`config.mk`:
```
export PLATFORM = asap7
export DESIGN_NAME = parking_gate_arbiter_flat
export DESIGN_NICKNAME = d
export VERILOG_FILES = /design/src/rtl/parking_gate_arbiter_if.sv /design/src/rtl/parking_gate_arbiter.sv /design/src/flat_wrapper.sv
export SDC_FILE = /design/constraint.sdc
export NUM_CORES = 1
export LEC_CHECK = 0
export BUFFER_PORTS_ARGS = -buffer_cell BUFx3_ASAP7_75t_R
export CORE_MARGIN = 2.5
export CORE_UTILIZATION = 40
export CORNER = TC
export DETAILED_ROUTE_END_ITERATION = 12
export GPL_TIMING_DRIVEN = 0
export HOLD_SLACK_MARGIN = 8.0
export PLACE_DENSITY_LB_ADDON = 0.05
export SETUP_SLACK_MARGIN = 50.0
export SYNTH_ARGS = -nofsm -noshare
export SYNTH_HDL_FRONTEND = slang
export SYNTH_SLANG_ARGS = --single-unit
```
`constraint.sdc`:
```
# times in ps, capacitances in fF
create_clock -name clk -period 303 [get_ports clk]
set_input_delay 30.3 -clock clk [delete_from_list [all_inputs] [get_ports clk]]
set_output_delay 30.3 -clock clk [all_outputs]
set_load 5 [all_outputs]
```
`src/rtl/parking_gate_arbiter_if.sv`:
```
// Lane request/grant, passage sensor and display signals of the parking barrier arbiter.
// The slave modport is the arbiter's view; the master modport is the lane/sensor side.
interface parking_gate_arbiter_if;
  logic       req_in;
  logic       req_out;
  logic       senzor_trecere;
  logic       gnt_in;
  logic       gnt_out;
  logic       bariera;
  logic [7:0] afisare_locuri;
  logic       parcare_full;
  logic       timeout;
  logic       busy;

  modport master (
    output req_in,
    output req_out,
    output senzor_trecere,
    input  gnt_in,
    input  gnt_out,
    input  bariera,
    input  afisare_locuri,
    input  parcare_full,
    input  timeout,
    input  busy
  );

  modport slave (
    input  req_in,
    input  req_out,
    input  senzor_trecere,
    output gnt_in,
    output gnt_out,
    output bariera,
    output afisare_locuri,
    output parcare_full,
    output timeout,
    output busy
  );
endinterface

```
`src/rtl/parking_gate_arbiter.sv`:
```
// Round-robin arbiter sharing one parking barrier between entry and exit lanes,
// tracking occupied spaces and abandoning passages that never reach the sensor.
module parking_gate_arbiter #(
  parameter int unsigned CAPACITY = 255,
  parameter int unsigned TIMEOUT  = 16
) (
  input logic                   clk,
  input logic                   reset,
  parking_gate_arbiter_if.slave bus
);

  localparam logic [7:0] CapVal     = 8'(CAPACITY);
  localparam logic [7:0] TimeoutVal = 8'(TIMEOUT);

  typedef enum logic [1:0] {StIdle, StOpen, StWaitPass} state_e;

  state_e     state_q;
  logic [7:0] count_q;
  logic [7:0] wait_q;
  logic       full_q;
  logic       last_exit_q;
  logic       lane_exit_q;
  logic       gnt_in_q;
  logic       gnt_out_q;
  logic       bariera_q;
  logic       timeout_q;
  logic       busy_q;

  logic       elig_in;
  logic       elig_out;
  logic       win;
  logic       pick_exit;
  logic [7:0] count_d;
  logic [7:0] wait_d;

  // Eligibility is judged on the registered count, so a passage that fills the
  // lot can never race with an entry grant.
  always_comb begin
    elig_in   = bus.req_in & ~full_q;
    elig_out  = bus.req_out & (count_q != 8'd0);
    win       = elig_in | elig_out;
    pick_exit = elig_out & (~elig_in | ~last_exit_q);
    count_d   = lane_exit_q ? (count_q - 8'd1) : (count_q + 8'd1);
    wait_d    = wait_q + 8'd1;
  end

  always_ff @(posedge clk) begin
    if (reset) begin
      state_q     <= StIdle;
      count_q     <= 8'd0;
      wait_q      <= 8'd0;
      full_q      <= 1'b0;
      last_exit_q <= 1'b1;
      lane_exit_q <= 1'b0;
      gnt_in_q    <= 1'b0;
      gnt_out_q   <= 1'b0;
      bariera_q   <= 1'b0;
      timeout_q   <= 1'b0;
      busy_q      <= 1'b0;
    end else begin
      gnt_in_q  <= 1'b0;
      gnt_out_q <= 1'b0;
      bariera_q <= 1'b0;
      timeout_q <= 1'b0;
      unique case (state_q)
        StIdle: begin
          if (win) begin
            state_q     <= StOpen;
            lane_exit_q <= pick_exit;
            last_exit_q <= pick_exit;
            gnt_in_q    <= ~pick_exit;
            gnt_out_q   <= pick_exit;
            bariera_q   <= 1'b1;
            busy_q      <= 1'b1;
          end
        end
        StOpen: begin
          state_q <= StWaitPass;
          wait_q  <= 8'd0;
        end
        StWaitPass: begin
          // Sensor takes priority over a timeout expiring on the same edge.
          if (bus.senzor_trecere) begin
            count_q <= count_d;
            full_q  <= (count_d == CapVal);
            state_q <= StIdle;
            busy_q  <= 1'b0;
          end else if (wait_d == TimeoutVal) begin
            timeout_q <= 1'b1;
            state_q   <= StIdle;
            busy_q    <= 1'b0;
          end else begin
            wait_q <= wait_d;
          end
        end
        default: begin
          state_q <= StIdle;
          busy_q  <= 1'b0;
        end
      endcase
    end
  end

  assign bus.gnt_in         = gnt_in_q;
  assign bus.gnt_out        = gnt_out_q;
  assign bus.bariera        = bariera_q;
  assign bus.afisare_locuri = count_q;
  assign bus.parcare_full   = full_q;
  assign bus.timeout        = timeout_q;
  assign bus.busy           = busy_q;

endmodule
```
`src/flat_wrapper.sv`:
```
// flat-port wrapper written by rule: the top's interface ports become plain ports
module parking_gate_arbiter_flat 
#(
  parameter int unsigned CAPACITY = 255,
  parameter int unsigned TIMEOUT  = 16
)
  (clk, reset, bus_req_in, bus_req_out, bus_senzor_trecere, bus_gnt_in, bus_gnt_out, bus_bariera, bus_afisare_locuri, bus_parcare_full, bus_timeout, bus_busy);
  parking_gate_arbiter_if bus_i ();
  input logic clk;
  input logic reset;
  input wire logic [$bits(bus_i.req_in)-1:0] bus_req_in;
  input wire logic [$bits(bus_i.req_out)-1:0] bus_req_out;
  input wire logic [$bits(bus_i.senzor_trecere)-1:0] bus_senzor_trecere;
  output wire logic [$bits(bus_i.gnt_in)-1:0] bus_gnt_in;
  output wire logic [$bits(bus_i.gnt_out)-1:0] bus_gnt_out;
  output wire logic [$bits(bus_i.bariera)-1:0] bus_bariera;
  output wire logic [$bits(bus_i.afisare_locuri)-1:0] bus_afisare_locuri;
  output wire logic [$bits(bus_i.parcare_full)-1:0] bus_parcare_full;
  output wire logic [$bits(bus_i.timeout)-1:0] bus_timeout;
  output wire logic [$bits(bus_i.busy)-1:0] bus_busy;
  assign bus_i.req_in = bus_req_in;
  assign bus_i.req_out = bus_req_out;
  assign bus_i.senzor_trecere = bus_senzor_trecere;
  assign bus_gnt_in = bus_i.gnt_in;
  assign bus_gnt_out = bus_i.gnt_out;
  assign bus_bariera = bus_i.bariera;
  assign bus_afisare_locuri = bus_i.afisare_locuri;
  assign bus_parcare_full = bus_i.parcare_full;
  assign bus_timeout = bus_i.timeout;
  assign bus_busy = bus_i.busy;
  parking_gate_arbiter #(.CAPACITY(CAPACITY), .TIMEOUT(TIMEOUT)) u_core (.clk(clk), .reset(reset), .bus(bus_i));
endmodule
```
==> results.json, run 1 <==
{
  "status": "finished, final reports clean",
  "core_area_um2": 51.2,
  "drc_errors": 0,
  "clkTransAtPathRegs_ps": 51,
  "place_ws_ps": 11.9,
  "synth_comb_area_leader": "simple AND/OR/NAND/NOR gates",
  "synth_area_um2": 21.7,
  "worstPathMaxFanout": 3,
  "hp-start": "bus_req_in",
  "r2r.worst_path.cells": 8,
  "synth_compound_area_share_pct": 19.4,
  "dp.cells": 245,
  "grt-ovfl-total": 0,
  "final_hold_viol_count": 0,
  "cp.required_ps": 348,
  "dr_total_vias": 1676,
  "hpwl_um": 331,
  "power_switching_uw": 62.0,
  "grt_pass1_vias": 1508,
  "worstSetupPathType": "flip-flop to flip-flop",
  "diodes": 0,
  "regToRegEndpoint": "u_core.bus.afisare_locuri[6]",
  "setup_viol": 0,
  "finalCritPeriodShare_pct": 89.4,
  "routed_wl_um": 447,
  "hold-worst-slack_ps": 15.0,
  "cp-startpoint": "u_core.lane_exit_q",
  "worstPathArrival_ps": 316,
  "hold_class": "input port to flip-flop",
  "relSlewSlack_pct": 81.2,
  "clock_skew_ps": 4.73,
  "grt_setup_unrepaired": "true",
  "slew_viol_final": 0,
  "r2r_slack_ps": 32,
  "worst-path-buf-inv": 3,
  "drv_cap": 0,
  "drtIter0Drc": 68,
  "ir_drop_mv": 2.03,
  "numCtsBuffers": 3,
  "ioPinCount": 19,
  "placed_cell_area_um2": 25.0,
  "start_util_pct": 42.3,
  "power_leakage_nw": 29.5,
  "grt_max_degree": 16,
  "p_sw_share_pct": 30.3,
  "final_util_pct": 53.0,
  "syn-num-nets": 182,
  "grt_use_total_pct": 3.60,
  "synth_fa_ha_area_share_pct": 0.943,
  "ys_seq_elements": 26,
  "synth-main-ff-cell": "DFFHQNx1",
  "dr.pass1.iters": 2,
  "grt_pass1_wl_um": 724,
  "die_area_um2": 153,
  "cp_slowest_cell": "DFFHQNx1",
  "area_growth_pct": 25.3,
  "synth_seq_area_share_pct": 35.0,
  "final_nets": 223,
  "ant_nets": 0,
  "synth_xor_area_share_pct": 5.25,
  "die_w_um": 12.4,
  "gp_congestion": 0.506,
  "p_seq_share_pct": 53.6,
  "fill_cells": 294,
  "finalWorstSetupSlack_ps": 32.2,
  "p_int_uw": 142,
  "finish.instance_area_um2": 27.1,
  "crit_path_cell_trace": "BUFx6f > INVx6 > FAx1 > INVx1 > OR5x1 > OA21x2 > XNOR2x2 > OA211x2",
  "clkLatencyLatePin_ps": 52,
  "row_count": 26,
  "fin_crit_ps": 271,
  "htreeDepth": 1,
  "die_h_um": 12.4,
  "synthSimpleGateAreaFrac_pct": 30.6,
  "cp-end-kind": "flip-flop",
  "setup.worst_path.start_class": "flip-flop",
  "drive_gt1_share_pct": 42.6,
  "async_reset_ff_share_pct": 0,
  "synth.avg_cell_area_um2": 0.123,
  "yosys_warnings": 1,
  "cts_buffer_depth": 2,
  "cp.depth": 8,
  "tns_ps": 0,
  "io_buffers": 17,
  "clockRootBuffer": "BUFx2",
  "powerDensity_nw_per_um2": 7530,
  "fmax_ghz": 3.69,
  "cp_top_family": "flip-flops",
  "p_comb_share_pct": 24.2,
  "synth_top_area_share_pct": 35.0,
  "synthTopCellsByArea": "DFFHQNx1 (35%), AND2x2 (5.3%), INVx1 (5.3%)",
  "clockPowerShare_pct": 22.2,
  "cp_slowest_stage_delay_ps": 62,
  "stdcell_count": 268,
  "syn_inst": 176,
  "cts.sinks": 26,
  "r2r-start": "u_core.lane_exit_q",
  "endpoint": "u_core.bus.afisare_locuri[6]",
  "yosys-top-cells-count": "DFFHQNx1 (26), INVx1 (26), AND2x2 (13)",
  "via_per_inst": 6.25,
  "worstMarginPinSlew_ps": 60.3,
  "synth_cell_types": 32,
  "wl_per_cell_um": 1.67,
  "cts_tree": "done",
  "synth_top_cell_by_area": "DFFHQNx1",
  "total_power_uw": 204
}
-- registers in the layout (all words and copies together) (netlist names) --
name and cells:
u_core.bus.afisare_locuri 8, u_core.wait_q 8, u_core.state_q 2, u_core.bus.bariera 1, u_core.bus.busy 1, u_core.bus.gnt_in 1
u_core.bus.gnt_out 1, u_core.bus.parcare_full 1, u_core.bus.timeout 1, u_core.lane_exit_q 1, u_core.last_exit_q 1
-- worst reg2reg max path, stage delays in order, from the launching register on --
cell,delay [ps]
DFFHQNx1,62
BUFx6f,22
INVx6,10
FAx1,36
INVx1,19
OR5x1,40
OA21x2,20
XNOR2x2,30
OA211x2,26
-- logic make-up (layout without fill, tap and decap cells) --
group / after synthesis / in the layout
xor+xnor: 7 / 7
flops: 26 / 26
simple gates: 69 / 69
fa+ha+maj: 1 / 1
compound gates: 37 / 37
buf+inv: 36 / 76
-- final cells by class --
class	count	area (µm²)	area share, %
inverter	28	1.43	5.27
clock inverter	1	0.0729	0.269
timing repair buffer	36	3.30	12.1
buffer	8	0.846	3.12
tap	52	1.52	5.59
multi-input combinational	114	12.2	44.9
clock buffer	3	0.219	0.806
sequential	26	7.58	27.9
-- worst min-delay path by stage --
stage	end	slack [ps]	depth (start not counted)
after floorplan	u_core.wait_q[3]	51	1
after global placement	u_core.wait_q[3]	53	1
after detailed placement	u_core.wait_q[3]	54	1
after CTS	u_core.wait_q[6]	10	3
after global routing	u_core.bus.gnt_out	13	4
final	u_core.bus.gnt_out	15	4
-- layer usage --
metal	vias up	track usage, %	routed length, µm
M1	682	-	-
M7	-	0	0
M5	0	0.618	8
M4	12	1.29	38
M3	66	6.96	209
M6	0	0	0
M2	916	8.50	190
-- cells in the final DEF, fill, tap and decap left out, types with 5 or more instances in the layout --
cell / instances
DFFHQNx1: 26
AO21x1: 9
XNOR2x2: 5
AOI21x1: 5
OR3x1: 11
NOR2x1: 5
NAND2x1: 8
AND2x2: 13
INVx1: 24
OR4x1: 7
AND3x1: 8
BUFx3: 33
OA211x2: 5
OA21x2: 8
BUFx2: 9
OR5x1: 6
-- power groups by stage --
| stage | Sequential [mW] | Combinational (mW) | Clock, mW |
|---|---|---|---|
| global route | 0.110 | 0.0518 | 0.0493 |
| finish | 0.109 | 0.0495 | 0.0454 |
| CTS | 0.109 | 0.0476 | 0.0456 |
| global placement | 0.115 | 0.0443 | 0 |
| detailed placement | 0.115 | 0.0443 | 0 |
| floorplan | 0.114 | 0.0361 | 0 |
-- timing repair --
item                                   in CTS  in global routing
setup buffers                              14                  3
resized for setup                           1                  3
hold buffers                                1                  1
setup endpoints to repair                  10                 10
endpoints found under the hold margin       2                  1
pin swaps                                   7                 10
Note: power is estimated with default switching activity, not from simulation.
==> run 2: changes to the inputs <==
--- a/config.mk
+++ b/config.mk
@@ -6,6 +6,7 @@
 export NUM_CORES = 1
 export LEC_CHECK = 0
 export BUFFER_PORTS_ARGS = -buffer_cell BUFx3_ASAP7_75t_R
+export CORE_ASPECT_RATIO = 0.9
 export CORE_MARGIN = 2.5
 export CORE_UTILIZATION = 40
 export CORNER = TC
==> results.json, run 2 (synthesized netlist as in run 1, its figures left out) <==
{
  "status": "finished, final reports clean",
  "setup.worst_path.start_class": "flip-flop",
  "grt_pass1_vias": 1521,
  "grt_max_degree": 16,
  "routed_wl_um": 458,
  "grt_use_total_pct": 3.56,
  "die_h_um": 12.0,
  "clkLatencyLatePin_ps": 53,
  "total_power_uw": 205,
  "final_hold_viol_count": 0,
  "cp_slowest_cell": "DFFHQNx1",
  "grt_setup_unrepaired": "true",
  "cts.sinks": 26,
  "cp.required_ps": 345,
  "ioPinCount": 19,
  "relSlewSlack_pct": 77.5,
  "io_buffers": 17,
  "cts_buffer_depth": 2,
  "start_util_pct": 41.8,
  "dr.pass1.iters": 4,
  "crit_path_cell_trace": "BUFx6f > INVx6 > FAx1 > INVx1 > OR5x1 > OA21x2 > XNOR2x2 > OA211x2",
  "fill_cells": 273,
  "cts_tree": "done",
  "die_area_um2": 153,
  "cp_slowest_stage_delay_ps": 63,
  "tns_ps": 0,
  "worstMarginPinSlew_ps": 71.9,
  "clkTransAtPathRegs_ps": 49,
  "row_count": 25,
  "hold_class": "input port to flip-flop",
  "diodes": 0,
  "clockRootBuffer": "BUFx2",
  "die_w_um": 12.8,
  "wl_per_cell_um": 1.73,
  "final_nets": 221,
  "worst-path-buf-inv": 3,
  "worstPathMaxFanout": 4,
  "grt-ovfl-total": 0,
  "slew_viol_final": 0,
  "worstPathArrival_ps": 325,
  "area_growth_pct": 24.9,
  "drv_cap": 0,
  "via_per_inst": 6.17,
  "setup_viol": 0,
  "power_leakage_nw": 29.5,
  "core_area_um2": 51.8,
  "htreeDepth": 1,
  "dr_total_vias": 1630,
  "gp_congestion": 0.517,
  "fin_crit_ps": 283,
  "grt_pass1_wl_um": 726,
  "final_common_cell": "BUFx3",
  "ant_nets": 0,
  "drtIter0Drc": 60,
  "finish.instance_area_um2": 27.0,
  "worstSetupPathType": "flip-flop to flip-flop",
  "finalWorstSetupSlack_ps": 20.1,
  "powerDensity_nw_per_um2": 7600,
  "fmax_ghz": 3.53,
  "hpwl_um": 335,
  "placed_cell_area_um2": 25.0,
  "numCtsBuffers": 3,
  "finalCritPeriodShare_pct": 93.4,
  "ir_drop_mv": 2.01,
  "dp.cells": 243,
  "final_cell_mix": "BUFx3 (30), DFFHQNx1 (26), INVx1 (24)",
  "clock_skew_ps": 5.61,
  "place_ws_ps": 5.20,
  "cp-end-kind": "flip-flop",
  "cp_top_family": "flip-flops",
  "drive_gt1_share_pct": 42.1,
  "drc_errors": 0,
  "stdcell_count": 264,
  "r2r_slack_ps": 20
}
## run 2: worst register-to-register path, delay by kind of cell (launching register included)
kind	cells	stage delay, ps
buf+inv	3	51
xor+xnor	1	31
simple gates	1	42
flops	1	62
fa+ha+maj	1	39
compound gates	2	47
## run 2: layer usage
metal / global-route usage [%] / wire, µm
M7: 0 / 0
M6: 0 / 0
M5: 0.828 / 11
M4: 1.36 / 39
M3: 6.06 / 199
M2: 9.07 / 208
## run 2: through the flow
stage          hold slack, ps  util, %
2_1_floorplan            51.1        -
3_3_place_gp             53.1     48.2
3_5_place_dp             53.2     48.2
4_1_cts                  12.8     50.8
5_1_grt                  11.9     52.2
6_report                 12.7     52.2
## run 2: timing repair
item,in CTS,in global routing
resized for setup,1,5
pin swaps,6,10
setup buffers,11,5
hold endpoints to repair,2,0
setup endpoints to repair,9,11
cloned,0,0
hold buffers,1,0
## run 2: cell type report
type	instances	area, µm²	share of cell area (%)
multi-input combinational	114	12.2	45.0
sequential	26	7.58	28.0
timing repair buffer	34	3.25	12.0
tap	50	1.46	5.39
inverter	28	1.43	5.29
buffer	8	0.846	3.13
clock buffer	3	0.219	0.809
clock inverter	1	0.0729	0.270
## run 2: path summary, 6_finish.rpt
kind	from	endpoint	cells after the start
min reg2reg	u_core.wait_q[4]	u_core.wait_q[4]	1
max reg2reg	u_core.bus.afisare_locuri[0]	u_core.bus.afisare_locuri[6]	8
max	u_core.bus.afisare_locuri[0]	u_core.bus.afisare_locuri[6]	8
min	reset	u_core.wait_q[6]	3
## run 2: power breakdown
group | total (mW) | switching (mW) | leakage, nW | internal, mW
Clock | 0.0454 | 0.0336 | 0.281 | 0.0118
Combinational | 0.0505 | 0.0260 | 23.5 | 0.0245
Sequential | 0.110 | 0.00282 | 5.74 | 0.107
Total | 0.205 | 0.0624 | 29.5 | 0.143
==> run 3: changes to the inputs <==
--- a/config.mk
+++ b/config.mk
@@ -6,10 +6,12 @@
 export NUM_CORES = 1
 export LEC_CHECK = 0
 export BUFFER_PORTS_ARGS = -buffer_cell BUFx3_ASAP7_75t_R
+export CAP_MARGIN = 20
 export CORE_ASPECT_RATIO = 0.9
 export CORE_MARGIN = 2.5
 export CORE_UTILIZATION = 40
 export CORNER = TC
+export CTS_BUF_LIST = BUFx2_ASAP7_75t_R
 export DETAILED_ROUTE_END_ITERATION = 12
 export GPL_TIMING_DRIVEN = 0
 export HOLD_SLACK_MARGIN = 8.0
==> constraint.sdc (replaced) <==
# times in ps, capacitances in fF
create_clock -name clk -period 240 [get_ports clk]
set_input_delay 24 -clock clk [delete_from_list [all_inputs] [get_ports clk]]
set_output_delay 24 -clock clk [all_outputs]
set_load 5 [all_outputs]
==> results.json, run 3 (synthesized netlist as in run 1, its figures left out) <==
{
  "stdcell_count": 287,
  "cp_slowest_stage_delay_ps": 63,
  "io_buffers": 17,
  "numCtsBuffers": 3,
  "routed_wl_um": 487,
  "cp_slowest_cell": "DFFHQNx1",
  "worstSetupPathType": "flip-flop to flip-flop",
  "drtIter0Drc": 39,
  "start_util_pct": 41.8,
  "final_hold_viol_count": 0,
  "setup.worst_path.start_class": "flip-flop",
  "grt-ovfl-total": 0,
  "regToRegEndpoint": "u_core.bus.afisare_locuri[6]",
  "grt_max_degree": 16,
  "cp-startpoint": "u_core.lane_exit_q",
  "routed.top_layer": "M5",
  "finalCritPeriodShare_pct": 118,
  "clock_skew_ps": 7.72,
  "worstPathMaxFanout": 4,
  "die_w_um": 12.8,
  "hold_class": "input port to flip-flop",
  "cp_top_family": "flip-flops",
  "fmax_ghz": 3.52,
  "gp_congestion": 0.524,
  "row_count": 25,
  "core_area_um2": 51.8,
  "cp.required_ps": 281,
  "dp.cells": 243,
  "cts_tree": "done",
  "hpwl_um": 334,
  "worstMarginPinSlew_ps": 68.9,
  "drv_cap": 0,
  "cts_buffer_depth": 2,
  "die_h_um": 12.0,
  "fin_crit_ps": 284,
  "finalWorstSetupSlack_ps": -43.7,
  "grt_pass1_wl_um": 768,
  "area_growth_pct": 41.3,
  "setup_viol": 14,
  "power_leakage_nw": 38.3,
  "drive_gt1_share_pct": 52.7,
  "final_cell_mix": "BUFx3 (38), DFFHQNx1 (26), BUFx6f (19)",
  "grt_setup_unrepaired": "true",
  "grt_pass1_vias": 1584,
  "htreeDepth": 1,
  "fill_cells": 281,
  "m4WireLength_um": 51,
  "r2r.worst_path.cells": 8,
  "crit_path_cell_trace": "BUFx6f > INVx6 > FAx1 > INVx1 > OR5x1 > OA21x2 > XNOR2x2 > OA211x2",
  "wl_m3_um": 226,
  "dr.pass1.iters": 3,
  "worst-path-buf-inv": 3,
  "die_area_um2": 153,
  "r2r-start": "u_core.lane_exit_q",
  "cp-end-kind": "flip-flop",
  "diodes": 0,
  "ant_nets": 0,
  "hold_end": "u_core.bus.gnt_out",
  "wl_m2_um": 201,
  "worstPathArrival_ps": 324,
  "wl_per_cell_um": 1.70,
  "slew_viol_final": 0,
  "r2r_slack_ps": -44,
  "drc_errors": 0,
  "ioPinCount": 19,
  "powerDensity_nw_per_um2": 8730,
  "grt_use_total_pct": 3.79,
  "via_per_inst": 6.18,
  "relSlewSlack_pct": 78.5,
  "status": "complete, but fails checks",
  "final_nets": 244,
  "ir_drop_mv": 2.71,
  "total_power_uw": 267,
  "final_common_cell": "BUFx3",
  "hp-start": "bus_req_out",
  "hold_path_depth": 5,
  "clkTransAtPathRegs_ps": 51,
  "clockRootBuffer": "BUFx2",
  "violations": "setup timing",
  "cts.sinks": 26,
  "clkLatencyLatePin_ps": 55,
  "dr_total_vias": 1775
}
-- run 3: cell count changes in the layout (fill, tap and decap cells not counted), sizes merged --
cell and delta:
BUF +23
-- run 3: metrics by stage --
step,hold WS [ps],setup TNS (ps),setup WS [ps],area (µm²),utilization [%]
final,12.3,-206,-43.7,30.6,59.1
after global routing,13.3,-298,-45.7,30.6,59.1
after CTS,12.9,-171,-39.3,29.6,57.2
after detailed placement,52.9,-318,-56.4,25.1,48.5
after global placement,53.1,-313,-55.9,25.1,48.5
after floorplan,47.6,-164,-36.9,22.1,-
-- run 3: repair_timing --
item                       4_1_cts  5_1_grt
hold endpoints to repair         5        0
setup endpoints to repair       35       35
setup buffers                   32        4
resized for setup               32       12
hold buffers                     4        0
pin swaps                       22       23
cloned                           0        0
-- run 3: worst max path at each step --
stage | endpoint | depth (start not counted)
floorplan | u_core.bus.afisare_locuri[6] | 8
global placement | u_core.bus.afisare_locuri[6] | 8
detailed placement | u_core.bus.afisare_locuri[6] | 8
CTS | u_core.bus.parcare_full | 8
global route | u_core.bus.afisare_locuri[6] | 8
finish | u_core.bus.afisare_locuri[6] | 8
-- run 3: per-layer routing --
metal  up-vias  track usage (%)
M1         723                -
M2         949             8.69
M3          93             7.16
M4          10             1.85
M5           0            0.647
M6           0                0
M7           -                0
-- run 3: report_power, final --
| group | internal [mW] | switching [mW] | leakage, nW |
|---|---|---|---|
| sequential | 0.135 | 0.00350 | 5.74 |
| clock | 0.0149 | 0.0418 | 0.281 |
| combinational | 0.0367 | 0.0355 | 32.3 |
-- run 3: layout make-up --
class	instances	area (µm²)	share of cell area (%)
clock inverter	1	0.0729	0.238
multi-input combinational	114	12.6	41.2
inverter	28	1.62	5.29
tap	50	1.46	4.76
clock buffer	3	0.219	0.715
buffer	8	0.962	3.14
sequential	26	7.58	24.8
timing repair buffer	57	6.09	19.9
-- run 3: worst reg2reg max path, delay by kind of cell (launching register included) --
family                     cells  stage delay (ps)
buffers and inverters          3               51
AOI/OAI and AO/OA              2               47
adders and majority gates      1               39
and+or+nand+nor                1               42
DFF                            1               63
xor gates and xnor gates       1               30
